Note: the PDK is modified. The flow below ran on IHP SG13G2 with a modified .lib file, in which the cells' delays, pin capacitances and power were randomly rescaled. The results are therefore not those of the original IHP SG13G2. The other PDK files (.lef, .gds, wire RC) are unchanged.

--- src/rtl/dma_ch_sched.sv ---
`timescale 1ns/1ps
// dma_ch_sched
//   Multi-channel descriptor scheduler. Each channel owns a small descriptor
//   FIFO ({src,dst,num_bytes}). A round-robin arbiter selects one eligible
//   channel at a time. Its descriptor goes to the DMA streamer, and the block
//   then waits for the streamer's completion pulse. It reports per-channel done
//   pulses, sticky per-channel errors and the last captured error
//   address/source/channel.
//
//   Ports
//     clk, rst_n          clock, async active-low reset
//     desc_valid_i/ready  per-channel descriptor push handshake
//     desc_i              packed {src,dst,num} per channel, ch0 at LSB
//     ch_prio_i           per-channel high-priority flag (DMA_PRIO_EN only)
//     ch_clr_i            clear sticky error and flush the channel's queue
//     str_*               descriptor issue / completion interface to streamer
//     ch_done_o           1-cycle pulse per successfully completed descriptor
//     ch_err_o            sticky per-channel error
//     err_valid_o/err_*   error capture pulse and held error information
//     busy_o              transfer in progress or any queue non-empty
//
//   Build option: define DMA_PRIO_EN to add a high-priority class. Eligible
//   channels with ch_prio_i=1 then win over all other channels, and each class
//   keeps its own round-robin pointer.
module dma_ch_sched #(
    parameter int unsigned NUM_CH  = 4,
    parameter int unsigned Q_DEPTH = 2,
    parameter int unsigned ADDR_W  = 32,
    parameter int unsigned BYTES_W = 32,
    localparam int unsigned DW     = 2*ADDR_W + BYTES_W,
    localparam int unsigned CH_W   = (NUM_CH > 1) ? $clog2(NUM_CH) : 1
) (
    input  logic                 clk,
    input  logic                 rst_n,
    input  logic [NUM_CH-1:0]    desc_valid_i,
    output logic [NUM_CH-1:0]    desc_ready_o,
    input  logic [NUM_CH*DW-1:0] desc_i,
    input  logic [NUM_CH-1:0]    ch_prio_i,
    input  logic [NUM_CH-1:0]    ch_clr_i,
    output logic                 str_valid_o,
    input  logic                 str_ready_i,
    output logic [DW-1:0]        str_desc_o,
    output logic [CH_W-1:0]      str_ch_o,
    input  logic                 str_done_i,
    input  logic                 str_err_i,
    input  logic [ADDR_W-1:0]    str_err_addr_i,
    input  logic [1:0]           str_err_src_i,
    output logic [NUM_CH-1:0]    ch_done_o,
    output logic [NUM_CH-1:0]    ch_err_o,
    output logic                 err_valid_o,
    output logic [ADDR_W-1:0]    err_addr_o,
    output logic [1:0]           err_src_o,
    output logic [CH_W-1:0]      err_ch_o,
    output logic                 busy_o
);

    localparam int unsigned QA    = $clog2(Q_DEPTH);
    localparam int unsigned CNT_W = QA + 1;

    typedef enum logic [1:0] {ST_IDLE, ST_ISSUE, ST_WAIT} state_t;
    state_t state;

    logic [DW-1:0]     q_mem [NUM_CH][Q_DEPTH];
    logic [QA-1:0]     q_rd  [NUM_CH];
    logic [QA-1:0]     q_wr  [NUM_CH];
    logic [CNT_W-1:0]  q_cnt [NUM_CH];
    logic [NUM_CH-1:0] q_full, q_nempty, push, pop, elig;
    logic [CH_W-1:0]   grant;
    logic [DW-1:0]     head;

    // Round-robin search starting at 'start', wrapping NUM_CH-1 -> 0.
    function automatic logic [CH_W-1:0] rr_pick(input logic [NUM_CH-1:0] req,
                                                 input logic [CH_W-1:0]   start);
        logic [CH_W-1:0] sel;
        logic            found;
        int unsigned     idx;
        sel   = '0;
        found = 1'b0;
        for (int unsigned i = 0; i < NUM_CH; i++) begin
            idx = 32'(start) + i;
            if (idx >= NUM_CH) idx = idx - NUM_CH;
            if (!found && req[idx[CH_W-1:0]]) begin
                found = 1'b1;
                sel   = idx[CH_W-1:0];
            end
        end
        return sel;
    endfunction

    function automatic logic [CH_W-1:0] next_ch(input logic [CH_W-1:0] c);
        return (c == CH_W'(NUM_CH - 1)) ? '0 : c + 1'b1;
    endfunction

    always_comb begin
        for (int unsigned c = 0; c < NUM_CH; c++) begin
            q_full[c]   = (q_cnt[c] == CNT_W'(Q_DEPTH));
            q_nempty[c] = (q_cnt[c] != '0);
            q_wr[c]     = q_rd[c] + q_cnt[c][QA-1:0];
        end
    end

    // Ready comes from registered occupancy only, so a pop in the same cycle
    // does not free space for a push.
    assign desc_ready_o = ~q_full & ~ch_clr_i;
    assign push         = desc_valid_i & desc_ready_o;
    assign elig         = q_nempty & ~ch_err_o;

`ifdef DMA_PRIO_EN
    logic [CH_W-1:0]   rr_hi, rr_lo;
    logic [NUM_CH-1:0] elig_hi;
    logic              use_hi;
    assign elig_hi = elig & ch_prio_i;
    assign use_hi  = |elig_hi;
    assign grant   = use_hi ? rr_pick(elig_hi, rr_hi) : rr_pick(elig, rr_lo);
`else
    logic [CH_W-1:0] rr_ptr;
    logic            prio_unused;
    assign prio_unused = ^ch_prio_i;
    assign grant       = rr_pick(elig, rr_ptr);
`endif

    assign head = q_mem[grant][q_rd[grant]];

    always_comb begin
        pop = '0;
        if (state == ST_IDLE && |elig) pop[grant] = 1'b1;
    end

    assign busy_o = (state != ST_IDLE) | (|q_nempty);

    always_ff @(posedge clk) begin
        for (int unsigned c = 0; c < NUM_CH; c++) begin
            if (push[c]) q_mem[c][q_wr[c]] <= desc_i[c*DW +: DW];
        end
    end

    always_ff @(posedge clk or negedge rst_n) begin
        if (!rst_n) begin
            for (int unsigned c = 0; c < NUM_CH; c++) begin
                q_cnt[c] <= '0;
                q_rd[c]  <= '0;
            end
        end else begin
            for (int unsigned c = 0; c < NUM_CH; c++) begin
                if (ch_clr_i[c]) begin
                    q_cnt[c] <= '0;
                    q_rd[c]  <= '0;
                end else begin
                    if (pop[c]) q_rd[c] <= q_rd[c] + 1'b1;
                    case ({push[c], pop[c]})
                        2'b10:   q_cnt[c] <= q_cnt[c] + 1'b1;
                        2'b01:   q_cnt[c] <= q_cnt[c] - 1'b1;
                        default: ;
                    endcase
                end
            end
        end
    end

    always_ff @(posedge clk or negedge rst_n) begin
        if (!rst_n) begin
            state       <= ST_IDLE;
            str_valid_o <= 1'b0;
            str_desc_o  <= '0;
            str_ch_o    <= '0;
            ch_done_o   <= '0;
            ch_err_o    <= '0;
            err_valid_o <= 1'b0;
            err_addr_o  <= '0;
            err_src_o   <= '0;
            err_ch_o    <= '0;
`ifdef DMA_PRIO_EN
            rr_hi       <= '0;
            rr_lo       <= '0;
`else
            rr_ptr      <= '0;
`endif
        end else begin
            ch_done_o   <= '0;
            err_valid_o <= 1'b0;
            // An error reported in the same cycle as a clear wins (assigned below).
            ch_err_o    <= ch_err_o & ~ch_clr_i;
            case (state)
                ST_IDLE: begin
                    if (|elig) begin
`ifdef DMA_PRIO_EN
                        if (use_hi) rr_hi <= next_ch(grant);
                        else        rr_lo <= next_ch(grant);
`else
                        rr_ptr <= next_ch(grant);
`endif
                        // Zero-byte descriptors complete without a streamer round trip.
                        if (head[BYTES_W-1:0] == '0) begin
                            ch_done_o[grant] <= 1'b1;
                        end else begin
                            str_valid_o <= 1'b1;
                            str_desc_o  <= head;
                            str_ch_o    <= grant;
                            state       <= ST_ISSUE;
                        end
                    end
                end
                ST_ISSUE: begin
                    if (str_ready_i) begin
                        str_valid_o <= 1'b0;
                        state       <= ST_WAIT;
                    end
                end
                ST_WAIT: begin
                    // str_ch_o still holds the in-flight channel here.
                    if (str_done_i) begin
                        if (str_err_i) begin
                            ch_err_o[str_ch_o] <= 1'b1;
                            err_valid_o        <= 1'b1;
                            err_addr_o         <= str_err_addr_i;
                            err_src_o          <= str_err_src_i;
                            err_ch_o           <= str_ch_o;
                        end else begin
                            ch_done_o[str_ch_o] <= 1'b1;
                        end
                        state <= ST_IDLE;
                    end
                end
                default: state <= ST_IDLE;
            endcase
        end
    end

endmodule

--- config.mk ---
export PLATFORM = ihp-sg13g2
export DESIGN_NAME = dma_ch_sched
export DESIGN_NICKNAME = d
export VERILOG_FILES = /design/src/rtl/dma_ch_sched.sv
export SDC_FILE = /design/constraint.sdc
export NUM_CORES = 1
export LEC_CHECK = 0
export BUFFER_PORTS_ARGS = -buffer_cell sg13g2_buf_2
export CAP_MARGIN = 0
export CORE_MARGIN = 20
export CORE_UTILIZATION = 52
export DETAILED_ROUTE_END_ITERATION = 6
export LIB_FILES = /design/modified/sg13g2_stdcell_typ_1p20V_25C.lib
export PLACE_DENSITY = 0.79
export SYNTH_ARGS = -nofsm -noshare
export SYNTH_HDL_FRONTEND = slang
export SYNTH_SLANG_ARGS = --single-unit
--- constraint.sdc ---
create_clock -name clk -period 2.67 [get_ports clk]
set_clock_uncertainty 0.1 [all_clocks]
set_input_delay 0 -clock clk [delete_from_list [all_inputs] [get_ports clk]]
set_output_delay 0 -clock clk [all_outputs]
set_load 0.02 [all_outputs]
--- ihp-sg13g2_excerpts/config.mk ---
# Some lines of ihp-sg13g2/config.mk
# A value set with ?= is a default, which the design's own settings replace.
export DONT_USE_CELLS += \
sg13g2_lgcp_1 \
sg13g2_sighold \
sg13g2_slgcp_1 \
sg13g2_dfrbp_2
export IO_PLACER_V ?= Metal2
export IO_PLACER_H ?= Metal3
export CORE_MARGIN ?= 17.5
export PLACE_DENSITY ?= 0.65
export MIN_ROUTING_LAYER    ?= Metal2
export MAX_ROUTING_LAYER    ?= Metal5
--- ihp-sg13g2_excerpts/tech.lef ---
# Some lines of ihp-sg13g2/lef/sg13g2_tech.lef
LAYER Metal1
  TYPE ROUTING ;
  DIRECTION HORIZONTAL ;
  PITCH 0.42 ;
  WIDTH 0.16 ;
END Metal1
LAYER Metal2
  TYPE ROUTING ;
  DIRECTION VERTICAL ;
  PITCH 0.48 ;
  WIDTH 0.20 ;
END Metal2
LAYER Metal3
  TYPE ROUTING ;
  DIRECTION HORIZONTAL ;
  PITCH 0.42 ;
  WIDTH 0.20 ;
END Metal3
LAYER Metal4
  TYPE ROUTING ;
  DIRECTION VERTICAL ;
  PITCH 0.48 ;
  WIDTH 0.20 ;
END Metal4
LAYER Metal5
  TYPE ROUTING ;
  DIRECTION HORIZONTAL ;
  PITCH 0.42 ;
  WIDTH 0.20 ;
END Metal5
# Some lines of ihp-sg13g2/lef/sg13g2_stdcell.lef
SITE CoreSite
  CLASS CORE ;
  SIZE 0.48 BY 3.78 ;
END CoreSite
--- ihp-sg13g2_excerpts/setRC.tcl ---
# Some lines of ihp-sg13g2/setRC.tcl
# Resistance in kohm and capacitance in pF, per um of wire. Final timing uses extracted values instead.
set_layer_rc -layer Metal2 -resistance 2.53519E-03 -capacitance 1.69121E-04
set_layer_rc -layer Metal3 -resistance 1.54329E-03 -capacitance 1.82832E-04
set_layer_rc -layer Metal4 -resistance 6.31424E-04 -capacitance 1.66454E-04
set_layer_rc -layer Metal5 -resistance 6.84051E-04 -capacitance 8.57431E-05
set_wire_rc -signal -resistance 2.07259E-03 -capacitance 1.73072E-04
set_wire_rc -clock -resistance 2.48603E-03 -capacitance 1.44812E-04
--- ihp-sg13g2_excerpts/modified/cells.lib ---
/* modified .lib: these are not the original PDK's values */
/* An excerpt, not the whole library; the values are the modified ones that the flow read. Cells:
   for some kinds of gate, the type with the most total area after synthesis (run 1). It also covers
   part of the worst setup path after layout (run 1). Delay tables are given for some arcs of that
   path, cut to the rows and columns near its slews and loads. Where several tables fit an arc's
   edges, the slowest sets its delay; tables that set no delay on this path are left out. The other
   tables are samples, cut to their first index points. Everything else is left out. */
/* /design/modified/sg13g2_stdcell_typ_1p20V_25C.lib (modified) */
library (sg13g2_stdcell_typ_1p20V_25C) {
  delay_model : table_lookup;
  capacitive_load_unit (1,pf);
  leakage_power_unit : "1pW";
  time_unit : "1ns";
  voltage_unit : "1V";
  input_threshold_pct_fall : 50;
  input_threshold_pct_rise : 50;
  nom_voltage : 1.2;
  output_threshold_pct_fall : 50;
  output_threshold_pct_rise : 50;
  slew_lower_threshold_pct_fall : 20;
  slew_lower_threshold_pct_rise : 20;
  slew_upper_threshold_pct_fall : 80;
  slew_upper_threshold_pct_rise : 80;
  power_lut_template (POWER_7x7ds1) {
    variable_1 : input_transition_time;
    variable_2 : total_output_net_capacitance;
  }
  lu_table_template (TIMING_DELAY_7x7ds1) {
    variable_1 : input_net_transition;
    variable_2 : total_output_net_capacitance;
  }
  power_lut_template (passive_POWER_7x1ds1) {
    variable_1 : input_transition_time;
  }
  cell (sg13g2_a21o_1) {
    area : 12.7008;
    pin (X) {
      direction : "output";
      function : "((A1*A2)+B1)";
      timing () {
        related_pin : "A2";
        timing_sense : positive_unate;
        timing_type : combinational;
        when : "!B1";
        cell_rise (TIMING_DELAY_7x7ds1) {
          index_1 ("0.174, 0.3294");
          index_2 ("0.001, 0.0234, 0.039");
          values ( \
            "0.133641, 0.20142, 0.242757", \
            "0.168044, 0.237675, 0.279006" \
          );
        }
      }
    }
    pin (A1) {
      direction : "input";
      capacitance : 0.00244582;
    }
    pin (A2) {
      direction : "input";
      capacitance : 0.00252661;
    }
    pin (B1) {
      direction : "input";
      capacitance : 0.00236847;
    }
  }
  cell (sg13g2_a21oi_1) {
    area : 9.072;
    cell_leakage_power : 106.464;
    pin (Y) {
      direction : "output";
      function : "!((A1*A2)+B1)";
    }
    pin (A1) {
      direction : "input";
      capacitance : 0.00271253;
    }
    pin (A2) {
      direction : "input";
      capacitance : 0.00274454;
    }
    pin (B1) {
      direction : "input";
      capacitance : 0.00259046;
    }
  }
  cell (sg13g2_and2_2) {
    area : 10.8864;
    pin (X) {
      direction : "output";
      function : "(A*B)";
      timing () {
        related_pin : "A";
        timing_sense : positive_unate;
        timing_type : combinational;
        cell_fall (TIMING_DELAY_7x7ds1) {
          index_1 ("0.0186, 0.0966, 0.174");
          index_2 ("0.078, 0.1296");
          values ( \
            "0.189435, 0.253907", \
            "0.233566, 0.298022", \
            "0.2651, 0.329665" \
          );
        }
      }
    }
    pin (A) {
      direction : "input";
      capacitance : 0.00264019;
    }
    pin (B) {
      direction : "input";
      capacitance : 0.00265535;
    }
  }
  cell (sg13g2_and3_1) {
    area : 12.7008;
    cell_leakage_power : 159.862;
    pin (X) {
      direction : "output";
      function : "(A*B*C)";
    }
    pin (A) {
      direction : "input";
      capacitance : 0.00263715;
    }
    pin (B) {
      direction : "input";
      capacitance : 0.00261499;
    }
    pin (C) {
      direction : "input";
      capacitance : 0.00262338;
    }
  }
  cell (sg13g2_buf_1) {
    area : 7.2576;
    cell_leakage_power : 130.174;
    pin (X) {
      direction : "output";
      function : "A";
      internal_power () {
        related_pin : "A";
        rise_power (POWER_7x7ds1) {
          index_1 ("0.0186, 0.0966");
          index_2 ("0.001, 0.0234, 0.039");
          values ( \
            "0.00640015, 0.00685935, 0.00684756", \
            "0.00609622, 0.0064726, 0.00655862" \
          );
        }
      }
    }
    pin (A) {
      direction : "input";
      capacitance : 0.00196915;
    }
  }
  cell (sg13g2_buf_2) {
    area : 9.072;
    pin (X) {
      direction : "output";
      function : "A";
      timing () {
        related_pin : "A";
        timing_sense : positive_unate;
        timing_type : combinational;
        cell_rise (TIMING_DELAY_7x7ds1) {
          index_1 ("0.0186, 0.0966, 0.174");
          index_2 ("0.001, 0.0468");
          values ( \
            "0.0740102, 0.166587", \
            "0.123431, 0.217434", \
            "0.155408, 0.251366" \
          );
        }
      }
    }
    pin (A) {
      direction : "input";
      capacitance : 0.00227876;
    }
  }
  cell (sg13g2_dfrbpq_1) {
    area : 48.9888;
    cell_leakage_power : 842.351;
    pin (Q) {
      direction : "output";
      function : "IQ";
      timing () {
        related_pin : "CLK";
        timing_sense : non_unate;
        timing_type : rising_edge;
        cell_rise (TIMING_DELAY_7x7ds1) {
          index_1 ("0.0186, 0.0966");
          index_2 ("0.001, 0.0234, 0.039, 0.0648");
          values ( \
            "0.151623, 0.214909, 0.256926, 0.32664", \
            "0.188067, 0.251911, 0.29404, 0.363407" \
          );
        }
      }
    }
    pin (CLK) {
      direction : "input";
      capacitance : 0.00304665;
      internal_power () {
        rise_power (passive_POWER_7x1ds1) {
          index_1 ("0.0186, 0.0966");
          values ( \
            "0.0118201, 0.0114067" \
          );
        }
      }
    }
    pin (D) {
      direction : "input";
      capacitance : 0.00156158;
    }
    pin (RESET_B) {
      direction : "input";
      capacitance : 0.00559533;
    }
    ff (IQ,IQN) {
      clear : "RESET_B'";
      clocked_on : "CLK";
      next_state : "D";
    }
  }
  cell (sg13g2_inv_1) {
    area : 5.4432;
    cell_leakage_power : 84.4243;
    pin (Y) {
      direction : "output";
      function : "!(A)";
      timing () {
        related_pin : "A";
        timing_sense : negative_unate;
        timing_type : combinational;
        cell_rise (TIMING_DELAY_7x7ds1) {
          index_1 ("0.0186, 0.0966");
          index_2 ("0.001, 0.0234");
          values ( \
            "0.0205647, 0.0848969", \
            "0.0398334, 0.127379" \
          );
        }
      }
    }
    pin (A) {
      direction : "input";
      capacitance : 0.00286745;
    }
  }
  cell (sg13g2_mux2_1) {
    area : 18.144;
    cell_leakage_power : 327.631;
    pin (X) {
      direction : "output";
      function : "(!S*A0)+(S*A1)";
      timing () {
        related_pin : "S";
        timing_sense : negative_unate;
        timing_type : combinational;
        when : "(A0 * !A1)";
        cell_rise (TIMING_DELAY_7x7ds1) {
          index_1 ("0.0186, 0.0966, 0.174");
          index_2 ("0.001, 0.0234, 0.039");
          values ( \
            "0.171032, 0.27351, 0.338161", \
            "0.220317, 0.322949, 0.387621", \
            "0.250968, 0.353562, 0.418116" \
          );
        }
      }
      internal_power () {
        related_pin : "S";
        rise_power (POWER_7x7ds1) {
          index_1 ("0.0186, 0.0966, 0.174");
          index_2 ("0.001, 0.0234, 0.039");
          values ( \
            "0.0132521, 0.0138078, 0.0138479", \
            "0.0131187, 0.0136462, 0.0137315", \
            "0.0130732, 0.0134973, 0.0135872" \
          );
        }
      }
    }
    pin (A0) {
      direction : "input";
      capacitance : 0.0025303;
    }
    pin (A1) {
      direction : "input";
      capacitance : 0.002625;
    }
    pin (S) {
      direction : "input";
      capacitance : 0.00459578;
    }
  }
  cell (sg13g2_nand2_1) {
    area : 7.2576;
    cell_leakage_power : 138.93;
    pin (Y) {
      direction : "output";
      function : "!(A*B)";
    }
    pin (A) {
      direction : "input";
      capacitance : 0.00337654;
    }
    pin (B) {
      direction : "input";
      capacitance : 0.0034844;
    }
  }
  cell (sg13g2_nand2b_2) {
    area : 14.5152;
    pin (Y) {
      direction : "output";
      function : "!(!A_N*B)";
      timing () {
        related_pin : "B";
        timing_sense : negative_unate;
        timing_type : combinational;
        cell_rise (TIMING_DELAY_7x7ds1) {
          index_1 ("0.0966, 0.174");
          index_2 ("0.001, 0.0468, 0.078");
          values ( \
            "0.0576128, 0.192556, 0.259337", \
            "0.0709648, 0.242576, 0.317376" \
          );
        }
      }
    }
    pin (A_N) {
      direction : "input";
      capacitance : 0.00257363;
    }
    pin (B) {
      direction : "input";
      capacitance : 0.00657032;
    }
  }
  cell (sg13g2_nor2b_2) {
    area : 12.7008;
    pin (Y) {
      direction : "output";
      function : "!(A+!B_N)";
      timing () {
        related_pin : "B_N";
        timing_sense : positive_unate;
        timing_type : combinational;
        cell_rise (TIMING_DELAY_7x7ds1) {
          index_1 ("0.0966, 0.174");
          index_2 ("0.001, 0.0468, 0.078");
          values ( \
            "0.146896, 0.31768, 0.431185", \
            "0.178706, 0.350489, 0.46395" \
          );
        }
      }
    }
    pin (A) {
      direction : "input";
      capacitance : 0.0051612;
    }
    pin (B_N) {
      direction : "input";
      capacitance : 0.00243923;
    }
  }
  cell (sg13g2_nor4_1) {
    area : 10.8864;
    cell_leakage_power : 87.7904;
    pin (Y) {
      direction : "output";
      function : "!(A+B+C+D)";
    }
    pin (A) {
      direction : "input";
      capacitance : 0.00271794;
    }
    pin (B) {
      direction : "input";
      capacitance : 0.00273273;
    }
    pin (C) {
      direction : "input";
      capacitance : 0.00270482;
    }
    pin (D) {
      direction : "input";
      capacitance : 0.00257766;
    }
  }
  cell (sg13g2_o21ai_1) {
    area : 9.072;
    cell_leakage_power : 162.099;
    pin (Y) {
      direction : "output";
      function : "!((A1+A2)*B1)";
      timing () {
        related_pin : "A1";
        timing_sense : negative_unate;
        timing_type : combinational;
        cell_rise (TIMING_DELAY_7x7ds1) {
          index_1 ("0.0186, 0.0966, 0.174");
          index_2 ("0.001, 0.0234, 0.039");
          values ( \
            "0.0601573, 0.201264, 0.297886", \
            "0.0858135, 0.230429, 0.327305", \
            "0.102496, 0.255389, 0.352619" \
          );
        }
      }
    }
    pin (A1) {
      direction : "input";
      capacitance : 0.00300068;
    }
    pin (A2) {
      direction : "input";
      capacitance : 0.00297313;
    }
    pin (B1) {
      direction : "input";
      capacitance : 0.00285657;
    }
  }
  cell (sg13g2_or4_1) {
    area : 14.5152;
    cell_leakage_power : 187.405;
    pin (X) {
      direction : "output";
      function : "(A+B+C+D)";
      timing () {
        related_pin : "A";
        timing_sense : positive_unate;
        timing_type : combinational;
        cell_fall (TIMING_DELAY_7x7ds1) {
          index_1 ("0.0186, 0.0966, 0.174");
          index_2 ("0.001, 0.0234");
          values ( \
            "0.195641, 0.286957", \
            "0.223136, 0.314429", \
            "0.242969, 0.33492" \
          );
        }
      }
    }
    pin (A) {
      direction : "input";
      capacitance : 0.00222555;
    }
    pin (B) {
      direction : "input";
      capacitance : 0.00214755;
    }
    pin (C) {
      direction : "input";
      capacitance : 0.00211938;
    }
    pin (D) {
      direction : "input";
      capacitance : 0.00204877;
    }
  }
  cell (sg13g2_tiehi) {
    area : 7.2576;
    cell_leakage_power : 52.8402;
    pin (L_HI) {
      direction : "output";
      function : "1";
    }
  }
  cell (sg13g2_xnor2_1) {
    area : 14.5152;
    cell_leakage_power : 280.464;
    pin (Y) {
      direction : "output";
      function : "!(A^B)";
      timing () {
        related_pin : "A";
        timing_sense : non_unate;
        timing_type : combinational;
        cell_rise (TIMING_DELAY_7x7ds1) {
          index_1 ("0.0186, 0.0966");
          index_2 ("0.001, 0.0234, 0.039");
          values ( \
            "0.0674512, 0.231155, 0.34267", \
            "0.101603, 0.271043, 0.38301" \
          );
        }
      }
    }
    pin (A) {
      direction : "input";
      capacitance : 0.00483474;
    }
    pin (B) {
      direction : "input";
      capacitance : 0.00437595;
    }
  }
}
(results with the modified .lib)
## Yosys cells after proc, flatten, opt, wreduce, memory -nomap -nowiden

Memories as Yosys holds them, arrays and structs flattened.
Index checks and enable logic that the tools add are counted.

| word-level totals | value |
|---|---|
| flip-flop bits (word level) | 160 |
| memory bits (writable) | 768 |
| input port bits | 435 |
| memories kept | 1 |

Memory list:

| name | words | width | read ports | clocked after Yosys merged registers in | write ports | line | RTL |
|---|---|---|---|---|---|---|---|
| q_mem | 4 | 192 | 1 | 0 | 4 | 63 | `logic [DW-1:0] q_mem [NUM_CH][Q_DEPTH];` |

| operators by class | value |
|---|---|
| add/subtract/negate cells | 24 |
| magnitude comparators | 22 |
| eq/ne operators | 19 |
| multiplexer cells | 83 |
| bitwise logic cells | 16 |
| reduce and logical (&&, ||, !) cells | 36 |

Operator list:

| kind | number |
|---|---|
| $mux 192 | 4 |
| $mux 96 | 7 |
| $demux 96 s1 | 4 |
| $mux 2 | 17 |
| $logic_not 32->1 | 1 |
| $mux 4 | 8 |
| $mux 1 | 29 |
| $eq 2x2->1 const B | 10 |
| $reduce_bool 2->1 | 10 |
| $lt 2x3->1 const B | 6 |
| $and 4x4->4 | 4 |
| $pmux 2 s2 | 4 |
| $sub 2x1->2 const B | 8 |
| $ge 3x3->1 const B | 4 |
| $not 4->4 | 3 |
| $reduce_bool 3->1 | 4 |
| $add 2x1->2 const B | 5 |
| $bmux 1 s2 | 5 |
| $eq 2x1->1 const B | 5 |
| $ge 2x2->1 const B | 5 |
| $logic_and 1x1->1 | 10 |
| $not 1->2 | 5 |
| $lt 2x1->1 const B | 4 |
| $pmux 4 s2 | 1 |
| other kinds (21) | 37 |

## Depth between registers and ports, before layout

Gate-level depths: netlist (run 1).

| logic depth | value |
|---|---|
| depth in word-level cells | 26 |
| depth in mapped cells | 20 |
| depth with buffers taken out | 11 |

## Worst setup path before layout (run 1)

No wires, ideal clock.

| timing | value |
|---|---|
| kind | flip-flop to flip-flop |
| from | register q_cnt[2] (netlist bit) |
| to | register str_ch_o[1] |
| arrival | 2711 ps |
| path slack | -265 ps |
| cell stages (with the launch flop) | 20 |
| buffers on the path | 8 |
| period minus slack after synthesis | 2935 ps |
| cells stage by stage | dfrbpq_1 buf_8 or2_2 buf_8 nand3_1 nand2b_2 nor3_2 buf_8 buf_16 mux4_1 nor4_2 nand4_1 o21ai_1 nand3_1 buf_4 and2_1 buf_8 buf_16 buf_16 mux2_1 |

| on the way | value |
|---|---|
| longest elaborated chain between the ends | 25 |
| elaborated cells on any way between the ends | 36 |

RTL lines:

| element | line | RTL |
|---|---|---|
| start, declared | 66 | `logic [CNT_W-1:0] q_cnt [NUM_CH];` |
| start signal, assigned by index | 151 | `2'b10: q_cnt[c] <= q_cnt[c] + 1'b1;` |
| start signal, assigned by index | 152 | `2'b01: q_cnt[c] <= q_cnt[c] - 1'b1;` |
| $reduce_bool 2->1 (*) | 97 | `q_nempty[c] = (q_cnt[c] != '0);` |
| $and 4x4->4 (*) | 106 | `assign elig = q_nempty & ~ch_err_o;` |
| $bmux 1 s2 | 82 | `if (!found && req[idx[CH_W-1:0]]) begin` |
| $mux 1 (implied by the code) | 82 |  |
| $mux 1 | 82 |  |
| $logic_not 1->1 | 82 |  |
| $logic_and 1x1->1 | 82 |  |
| $mux 1 | 82 |  |
| [... 6 more ...] | n/a |  |
| $not 2->3 (implied by the code) | 122 | `assign head = q_mem[grant][q_rd[grant]];` |
| $bmux 1 s2 | 122 |  |
| $mux 1 (implied by the code) (2 in a row) | 122 |  |
| $not 1->2 (implied by the code) | 122 |  |
| $mux 96 (implied by the code) (3 in a row) | 122 |  |
| $logic_not 32->1 | 193 | `if (head[BYTES_W-1:0] == '0) begin` |
| $not 1->1 (no source line) | n/a |  |
| $reduce_and 3->1 (no source line) | n/a |  |
| end signal, assigned | 198 | `str_ch_o <= grant;` |
| end, declared | 43 | `output logic [CH_W-1:0] str_ch_o,` |

Mark *: on every way between the ends. The rest lies on a longest branch, timed or not. The select of a mux whose other input is x is not followed.
A chain may end at the register's enable or synchronous reset.

## Final worst setup path (run 1)

| timing | value |
|---|---|
| from | register rr_ptr[1] |
| to | register str_desc_o[0] |

| on the way | value |
|---|---|
| longest elaborated chain between the ends | 25 |
| elaborated cells on any way between the ends | 48 |

RTL lines:

| element | line | RTL |
|---|---|---|
| start, declared | 116 | `logic [CH_W-1:0] rr_ptr;` |
| start signal, assigned | 190 | `rr_ptr <= next_ch(grant);` |
| parallel branches: the longest is 13 deep, another holds $add 2x1->3 | n/a |  |
| $mux 2 (*) | 82 |  |
| $not 2->3 (implied by the code) | 122 |  |
| $bmux 1 s2 | 122 |  |
| $mux 1 (implied by the code) (2 in a row) | 122 |  |
| $not 1->2 (implied by the code) | 122 |  |
| $mux 96 (implied by the code) (*) (3 in a row) | 122 |  |
| $logic_not 32->1 | 193 |  |
| $not 1->1 (no source line) | n/a |  |
| $reduce_and 3->1 (no source line) | n/a |  |
| end signal, assigned | 164 | `str_desc_o <= '0;` |
| end signal, assigned | 197 | `str_desc_o <= head;` |
| end, declared | 42 | `output logic [DW-1:0] str_desc_o,` |

Mark *: on every way between the ends. The select of a mux whose other input is x is not followed.

## Cells and area after synthesis (run 1), for the excerpt's cell types

Cells by type:

| library cell | number | area (sq um) |
|---|---|---|
| dfrbpq_1 | 928 | 45461.6 |
| mux2_1 | 994 | 18035.1 |
| buf_1 | 202 | 1466.0 |
| nor4_1 | 43 | 468.1 |
| o21ai_1 | 34 | 308.4 |
| a21oi_1 | 29 | 263.1 |
| nand2_1 | 36 | 261.3 |
| xnor2_1 | 18 | 261.3 |
| buf_2 | 24 | 217.7 |
| or4_1 | 13 | 188.7 |
| inv_1 | 27 | 147.0 |
| and3_1 | 9 | 114.3 |
| nand2b_2 | 1 | 14.5 |
| a21o_1 | 1 | 12.7 |
| nor2b_2 | 1 | 12.7 |
| tiehi | 1 | 7.3 |
| other types (22) | 377 | 9953.1 |
| all cells | 2738 | 77192.9 |

## Cell delays on the worst setup path of the routed design (run 1)

With extracted wires. A load is pins plus wire; the timer also models wire resistance, so a delay can differ from the table's value at that load.

| launch | value |
|---|---|
| kind | flip-flop to flip-flop |
| clock arrival at the launching flip-flop | 0.5252 ns |

Arc by arc:

| library cell | timing arc | edges | input wire delay (ns) | input slew (ns) | load (pF) | arc delay (ns) |
|---|---|---|---|---|---|---|
| dfrbpq_1 | CLK->Q | rise->rise | 0.0000 | 0.0317 | 0.0247 | 0.2244 |
| nor2b_2 | B_N->Y | rise->rise | 0.0001 | 0.1029 | 0.0086 | 0.1778 |
| nand3_1 | B->Y | rise->fall | 0.0001 | 0.0779 | 0.0094 | 0.1878 |
| nand2b_2 | B->Y | fall->rise | 0.0002 | 0.1546 | 0.0108 | 0.1024 |
| buf_2 | A->X | rise->rise | 0.0001 | 0.0806 | 0.0143 | 0.1404 |
| or3_1 | B->X | rise->rise | 0.0002 | 0.0547 | 0.0097 | 0.1112 |
| buf_4 | A->X | rise->rise | 0.0000 | 0.0526 | 0.0672 | 0.1874 |
| buf_1 | A->X | rise->rise | 0.0016 | 0.1080 | 0.0137 | 0.1632 |
| a221oi_1 | A1->Y | rise->fall | 0.0001 | 0.0864 | 0.0050 | 0.0952 |
| or4_1 | A->X | fall->fall | 0.0000 | 0.0796 | 0.0090 | 0.2496 |
| nor4_2 | A->Y | fall->rise | 0.0001 | 0.0623 | 0.0113 | 0.2359 |
| a21o_1 | A2->X | rise->rise | 0.0002 | 0.2002 | 0.0043 | 0.1495 |
| nand3_1 | C->Y | rise->fall | 0.0000 | 0.0336 | 0.0037 | 0.1170 |
| buf_2 | A->X | fall->fall | 0.0000 | 0.1055 | 0.0090 | 0.1465 |
| and2_2 | A->X | fall->fall | 0.0001 | 0.0386 | 0.0999 | 0.2249 |
| buf_8 | A->X | fall->fall | 0.0030 | 0.1813 | 0.0552 | 0.1930 |
| buf_16 | A->X | fall->fall | 0.0019 | 0.0535 | 0.0516 | 0.1170 |
| mux2_1 | S->X | fall->rise | 0.0005 | 0.0345 | 0.0138 | 0.2396 |

| at the end point | value |
|---|---|
| arrival | 3.5966 ns |
| required time | 2.9643 ns |
| path slack | -0.6323 ns |

(results with the modified .lib)
==> impl_metrics.tcl, run 1 <==
set metrics [dict create \
    p_leak_nw 4020 \
    layout.nets 5329 \
    drt-vias-per-instance 6.21 \
    max_slew.worst_pin.slew_ps 593 \
    core_area_sq_um 147000 \
    grt.total_usage 0.138 \
    routedWlPerCell_um 40.6 \
    yosys-top-cells-area "dfrbpq_1 59%, mux2_1 23%, mux4_1 9.6%, buf_1 1.9%, buf_16 0.65%" \
    clock_latency_ps 540 \
    worstSetupPathType "reg -> reg" \
    die_h_um 425 \
    syn_inst 2738 \
    synth_area_per_cell_sq_um 28.2 \
    cts_tree "built" \
    metal4_usage 0.00683 \
    critPathLaunch "rr_ptr[1]" \
    end_kind "flip-flop" \
    dr.pass1.iters 5 \
    grt_pass1_vias 31900 \
    hold_violations 0 \
    power-per-cell-area_nw_per_um2 807 \
    max_stage_delay_ps 250 \
    metal3_usage 0.214 \
    die_x_um 425 \
    post-place-ws_ps -1170 \
    grt_pass1_wl_um 282000 \
    slowest_stage "or4_1" \
    cp.required_ps 2960 \
    maxSlewHeadroom 0.763 \
    start_kind "flip-flop" \
    dieArea_sq_um 181000 \
    start_util 0.525 \
    synth_area_leader_cell "dfrbpq_1" \
    vias 30500 \
    syn_to_final_growth_pct 35.9 \
    violations "max-fanout violations, negative setup slack" \
    taps 0 \
    path_cells "nor2b_2 > nand3_1 > nand2b_2 > buf_2 > or3_1 > buf_4 > buf_1 > a221oi_1 > or4_1 > nor4_2 > a21o_1 > nand3_1 > buf_2 > and2_2 > buf_8 > buf_16 > mux2_1" \
    crit_buf_inv 6 \
    io_buffers 579 \
    htree_levels 5 \
    ys_warn_count 1 \
    finalNonFillerCells 4905 \
    rsz0062_at_grt "yes" \
    final-seq-area_sq_um 45500 \
    ios 584 \
    cts.clk_slew.worst_paths_ps 30 \
    fin_crit_sh 1.24 \
    holdCritStartpoint "ch_clr_i[1]" \
    maxCapViolCount 0 \
    fmax_mhz 303 \
    worstPathMaxFanout 8 \
    synthDistinctLibCells 38 \
    drtIter0Drc 2083 \
    drv_fanout 1 \
    hp-class "in -> reg" \
    synth_flop_cell "dfrbpq_1" \
    setup_tns_ps -57750 \
    std_cell_rows 101 \
    hpwl_um 142000 \
    grt_max_degree 17 \
    multi_input_area_sq_um 28900 \
    synth_top_area_frac 0.589 \
    synth_common_cells "994 x mux2_1, 928 x dfrbpq_1, 202 x buf_1" \
    place_congestion 0.596 \
    ys_ff_latch 928 \
    ir_worst_vdd_mv 21.9 \
    grt-busiest-layer "Metal2" \
    cts_root_buf "buf_16" \
    cts_inserted_buffers 165 \
    ctsLongestPathBuffers 4 \
    cp.arrival_ps 3600 \
    metal2_usage 0.346 \
    cp_top_family "simple AND/OR/NAND/NOR gates" \
    report.final.slew_viol_count 0 \
    drive_above_1_share 0.188 \
    r2r-start "rr_ptr[1]" \
    seq_area_frac_synth 0.589 \
    synth_area_sq_um 77200 \
    finalWorstSetupSlack_ps -632 \
    grt_antenna_before_repair 3 \
    drc 0 \
    fillCellCount 5402 \
    synth.most_common_cell "mux2_1" \
    wirelength_um 199000 \
    globalRouteOverflowTotal 0 \
    status "finished, violations left" \
    setup_viol 104 \
    clock-sinks 928 \
    min_period_ps 3300 \
    dp.cells 4283 \
    antenna_left 0 \
]
-- cells by family after synthesis --
family | count (synthesis) | share of synthesized area
other | 1 | 0.0000940
flip-flops | 928 | 0.589
AO/OA/AOI/OAI | 91 | 0.0117
AND/OR/NAND/NOR | 217 | 0.0281
XOR/XNOR | 18 | 0.00338
buffers and inverters | 294 | 0.0378
multiplexers | 1189 | 0.330
-- worst register-to-register path, stage by stage, from the launching register on --
cell      delay, ps
dfrbpq_1        220
nor2b_2         180
nand3_1         190
nand2b_2        100
buf_2           140
or3_1           110
buf_4           190
buf_1           160
a221oi_1        100
or4_1           250
nor4_2          240
a21o_1          150
nand3_1         120
buf_2           150
and2_2          230
buf_8           200
buf_16          120
mux2_1          240
-- layout by cell type (no fill, tap or decap), types with 5 or more instances in the layout --
cell type,instances
or3_1,7
and2_1,5
nand2_1,36
and3_1,9
nor3_1,13
a22oi_1,19
mux4_1,195
nand4_1,6
a21oi_1,28
dlygate4sd3_1,432
buf_4,8
tiehi,768
buf_8,11
mux2_1,993
nand3_1,14
nor4_1,38
dfrbpq_1,928
inv_1,27
a221oi_1,8
or4_1,13
buf_1,336
nor2b_1,7
xnor2_1,18
o21ai_1,34
buf_2,686
buf_16,193
nor2_1,35
nor4_2,9
-- area by class of cell --
cell class / instances / share of cell area
flip-flops and latches: 928 / 0.433
multi-input cells: 1515 / 0.275
repair buffers: 1489 / 0.160
clock buffers: 177 / 0.0765
tie cells: 768 / 0.0531
inverters: 27 / 0.00140
diodes: 1 / 0.0000519
-- power breakdown --
group | internal (mW) | total (mW) | switching [mW]
clock network | 10.8 | 15.3 | 4.52
registers | 30.5 | 33.5 | 3.05
logic | 24.5 | 35.8 | 11.3
-- sequential cells by signal, indices dropped and copies added, names as in the netlist --
signal and count:
err_src_o 2, rr_ptr 2, str_desc_o 96, q_cnt 8, ch_err_o 4, err_addr_o 32, err_valid_o 1, str_ch_o 2
q_rd 4, str_valid_o 1, ch_done_o 4, err_ch_o 2, state 2, q_mem 768
-- metal layers --
layer | vias to the layer above | wire length [um] | part of all wire
Metal1 | 14600 | - | -
Metal2 | 14800 | 105000 | 0.53
Metal3 | 1033 | 85000 | 0.43
Metal4 | 8 | 8930 | 0.045
Metal5 | - | 46 | 0.00023
-- metrics by stage --
step            util  instance area (sq um)  total power, mW  hold slack (ps)
4_1_cts        0.711                 105000             83.3             19.2
5_1_grt        0.714                 105000             87.1             9.24
3_3_place_gp   0.604                  88800             66.2             67.3
6_report       0.714                 105000             84.6             79.4
2_1_floorplan      -                  82800             60.1            -31.0
3_5_place_dp   0.604                  88800             66.7             79.1
-- path summary, 6_finish.rpt --
check                                      end  slack, ps  cells after the start
worst min-delay path                   q_rd[2]         80                      3
min in group asynchronous       str_desc_o[81]        240                      2
worst max register to register   str_desc_o[0]       -630                     17
max in group asynchronous          ch_err_o[2]       1150                      5
worst min register to register     str_valid_o        180                      2
worst max-delay path             str_desc_o[0]       -630                     17
-- what timing repair did --
| item | in CTS | in global routing |
|---|---|---|
| setup buffers | 5 | 9 |
| endpoints found under the setup margin | 105 | 125 |
| gates cloned | 0 | 0 |
| hold endpoints to repair | 838 | 0 |
| gates resized for setup | 92 | 32 |
| hold buffers | 432 | 0 |
| pin swaps | 8 | 7 |
Note: power is estimated with default switching activity, not from simulation.
==> inputs of run 2 (changes only) <==
SETUP_SLACK_MARGIN = 0.15   (was not set)
TNS_END_PERCENT = 5   (was not set)
(results with the modified .lib)
==> impl_metrics.tcl, run 2 (synthesis results as in run 1) <==
set metrics [dict create \
    cts_root_buf "buf_16" \
    start_kind "flip-flop" \
    drt-vias-per-instance 6.21 \
    metal3_usage 0.214 \
    utilization 0.713 \
    fin_crit_sh 1.23 \
    ir_worst_vdd_mv 15.6 \
    clock_latency_ps 540 \
    grt_antenna_before_repair 3 \
    drtIter0Drc 1966 \
    cts.clk_slew.worst_paths_ps 30 \
    crit_buf_inv 6 \
    power.total_mw 84.4 \
    r2r-start "rr_ptr[1]" \
    max_slew.worst_pin.slew_ps 592 \
    die_x_um 425 \
    layout.nets 5324 \
    hold_end "q_rd[2]" \
    metal4_usage 0.00779 \
    taps 0 \
    vias 30400 \
    routedWlPerCell_um 40.6 \
    violations "max-fanout violations, negative setup slack" \
    holdCritStartpoint "ch_clr_i[1]" \
    hold_violations 0 \
    io_buffers 579 \
    fmax_mhz 304 \
    worstSetupPathType "reg -> reg" \
    report.final.slew_viol_count 0 \
    final_cell_mix "993 x mux2_1, 928 x dfrbpq_1, 768 x tiehi" \
    post-place-ws_ps -1170 \
    setup_viol 104 \
    hold_depth 3 \
    slowest_stage "or4_1" \
    finalWorstSetupSlack_ps -621 \
    min_period_ps 3290 \
    grt_pass1_wl_um 283000 \
    p_leak_nw 4020 \
    std_cell_rows 101 \
    worstReg2RegEnd "str_desc_o[29]" \
    globalRouteOverflowTotal 0 \
    r2r_slack_ps -620 \
    power-per-cell-area_nw_per_um2 806 \
    ctsLongestPathBuffers 4 \
    grt-busiest-layer "Metal2" \
    worstPathMaxFanout 8 \
    clock-sinks 928 \
    metal2_usage 0.345 \
    drive_above_1_share 0.190 \
    hp-class "in -> reg" \
    largest_reg_flops 768 \
    cts_tree "built" \
    core_area_sq_um 147000 \
    grt_max_degree 17 \
    ios 584 \
    final_common_cell "mux2_1" \
    grt_pass1_vias 32000 \
    maxSlewHeadroom 0.764 \
    rsz0062_at_grt "yes" \
    dr.pass1.iters 5 \
    end_kind "flip-flop" \
    antenna_left 0 \
    cp_top_family "simple AND/OR/NAND/NOR gates" \
    syn_to_final_growth_pct 35.7 \
    hold_ws_ps 109 \
    drc 0 \
    maxCapViolCount 0 \
    drv_fanout 1 \
    max_stage_delay_ps 250 \
    start_util 0.525 \
    setup_tns_ps -55330 \
    cts_inserted_buffers 165 \
    status "finished, violations left" \
    wirelength_um 199000 \
    grt.total_usage 0.138 \
    htree_levels 5 \
    hpwl_um 142000 \
    place_congestion 0.596 \
    rr_worst_depth 17 \
    cp.required_ps 2960 \
    die_h_um 425 \
    dieArea_sq_um 181000 \
    path_cells "nor2b_2 > nand3_1 > nand2b_2 > buf_2 > or3_1 > buf_4 > buf_1 > a221oi_1 > or4_1 > nor4_2 > a21o_1 > nand3_1 > buf_2 > and2_2 > buf_16 > buf_16 > mux2_1" \
    cp.arrival_ps 3580 \
]
## run 2: how the worst max path moves through the flow
stage	start	end	depth (start not counted)
final	rr_ptr[1]	str_desc_o[29]	17
after global routing	q_cnt[6]	str_desc_o[83]	16
after CTS	q_cnt[7]	str_desc_o[83]	16
after detailed placement	q_cnt[6]	str_desc_o[49]	17
after global placement	q_cnt[6]	str_desc_o[49]	15
after floorplan	q_cnt[3]	str_ch_o[1]	19
## run 2: final cells by class
type | count | area [sq um]
Sequential cell | 928 | 45500
Fill cell | 5437 | 42200
Tie cell | 768 | 5570
Timing Repair Buffer | 1484 | 16700
Antenna cell | 1 | 5.44
Inverter | 27 | 147
Multi-Input combinational cell | 1515 | 28900
Clock buffer | 177 | 8030
## run 2: report_power, final
group | switching (mW) | internal, mW
Combinational | 11.2 | 24.4
Clock | 4.55 | 10.8
Sequential | 3.04 | 30.5
Total | 18.8 | 65.6
## run 2: per-stage QoR
stage	instances	instance area (sq um)
after floorplan	3505	82800
after global placement	4282	88800
after CTS	4896	104000
final	4900	105000
after global routing	4899	105000
after detailed placement	4283	88800
## run 2: metal layers
metal   part of all wire  wire length, um
Metal2              0.53           105000
Metal3              0.43            85000
Metal4             0.042             8460
Metal5            0.0013              252
## run 2: worst register-to-register path, stage delays in order (launching register included)
cell and delay (ps):
dfrbpq_1 220, nor2b_2 180, nand3_1 190, nand2b_2 100, buf_2 140, or3_1 110
buf_4 180, buf_1 160, a221oi_1 90, or4_1 250, nor4_2 230, a21o_1 150
nand3_1 120, buf_2 150, and2_2 230, buf_16 200, buf_16 120, mux2_1 240
## run 2: repair_timing
action	4_1_cts	5_1_grt
hold endpoints to repair	838	0
hold buffers	432	0
pin swaps	4	5
setup endpoints to repair	112	189
resized for setup	90	34
setup buffers	4	3
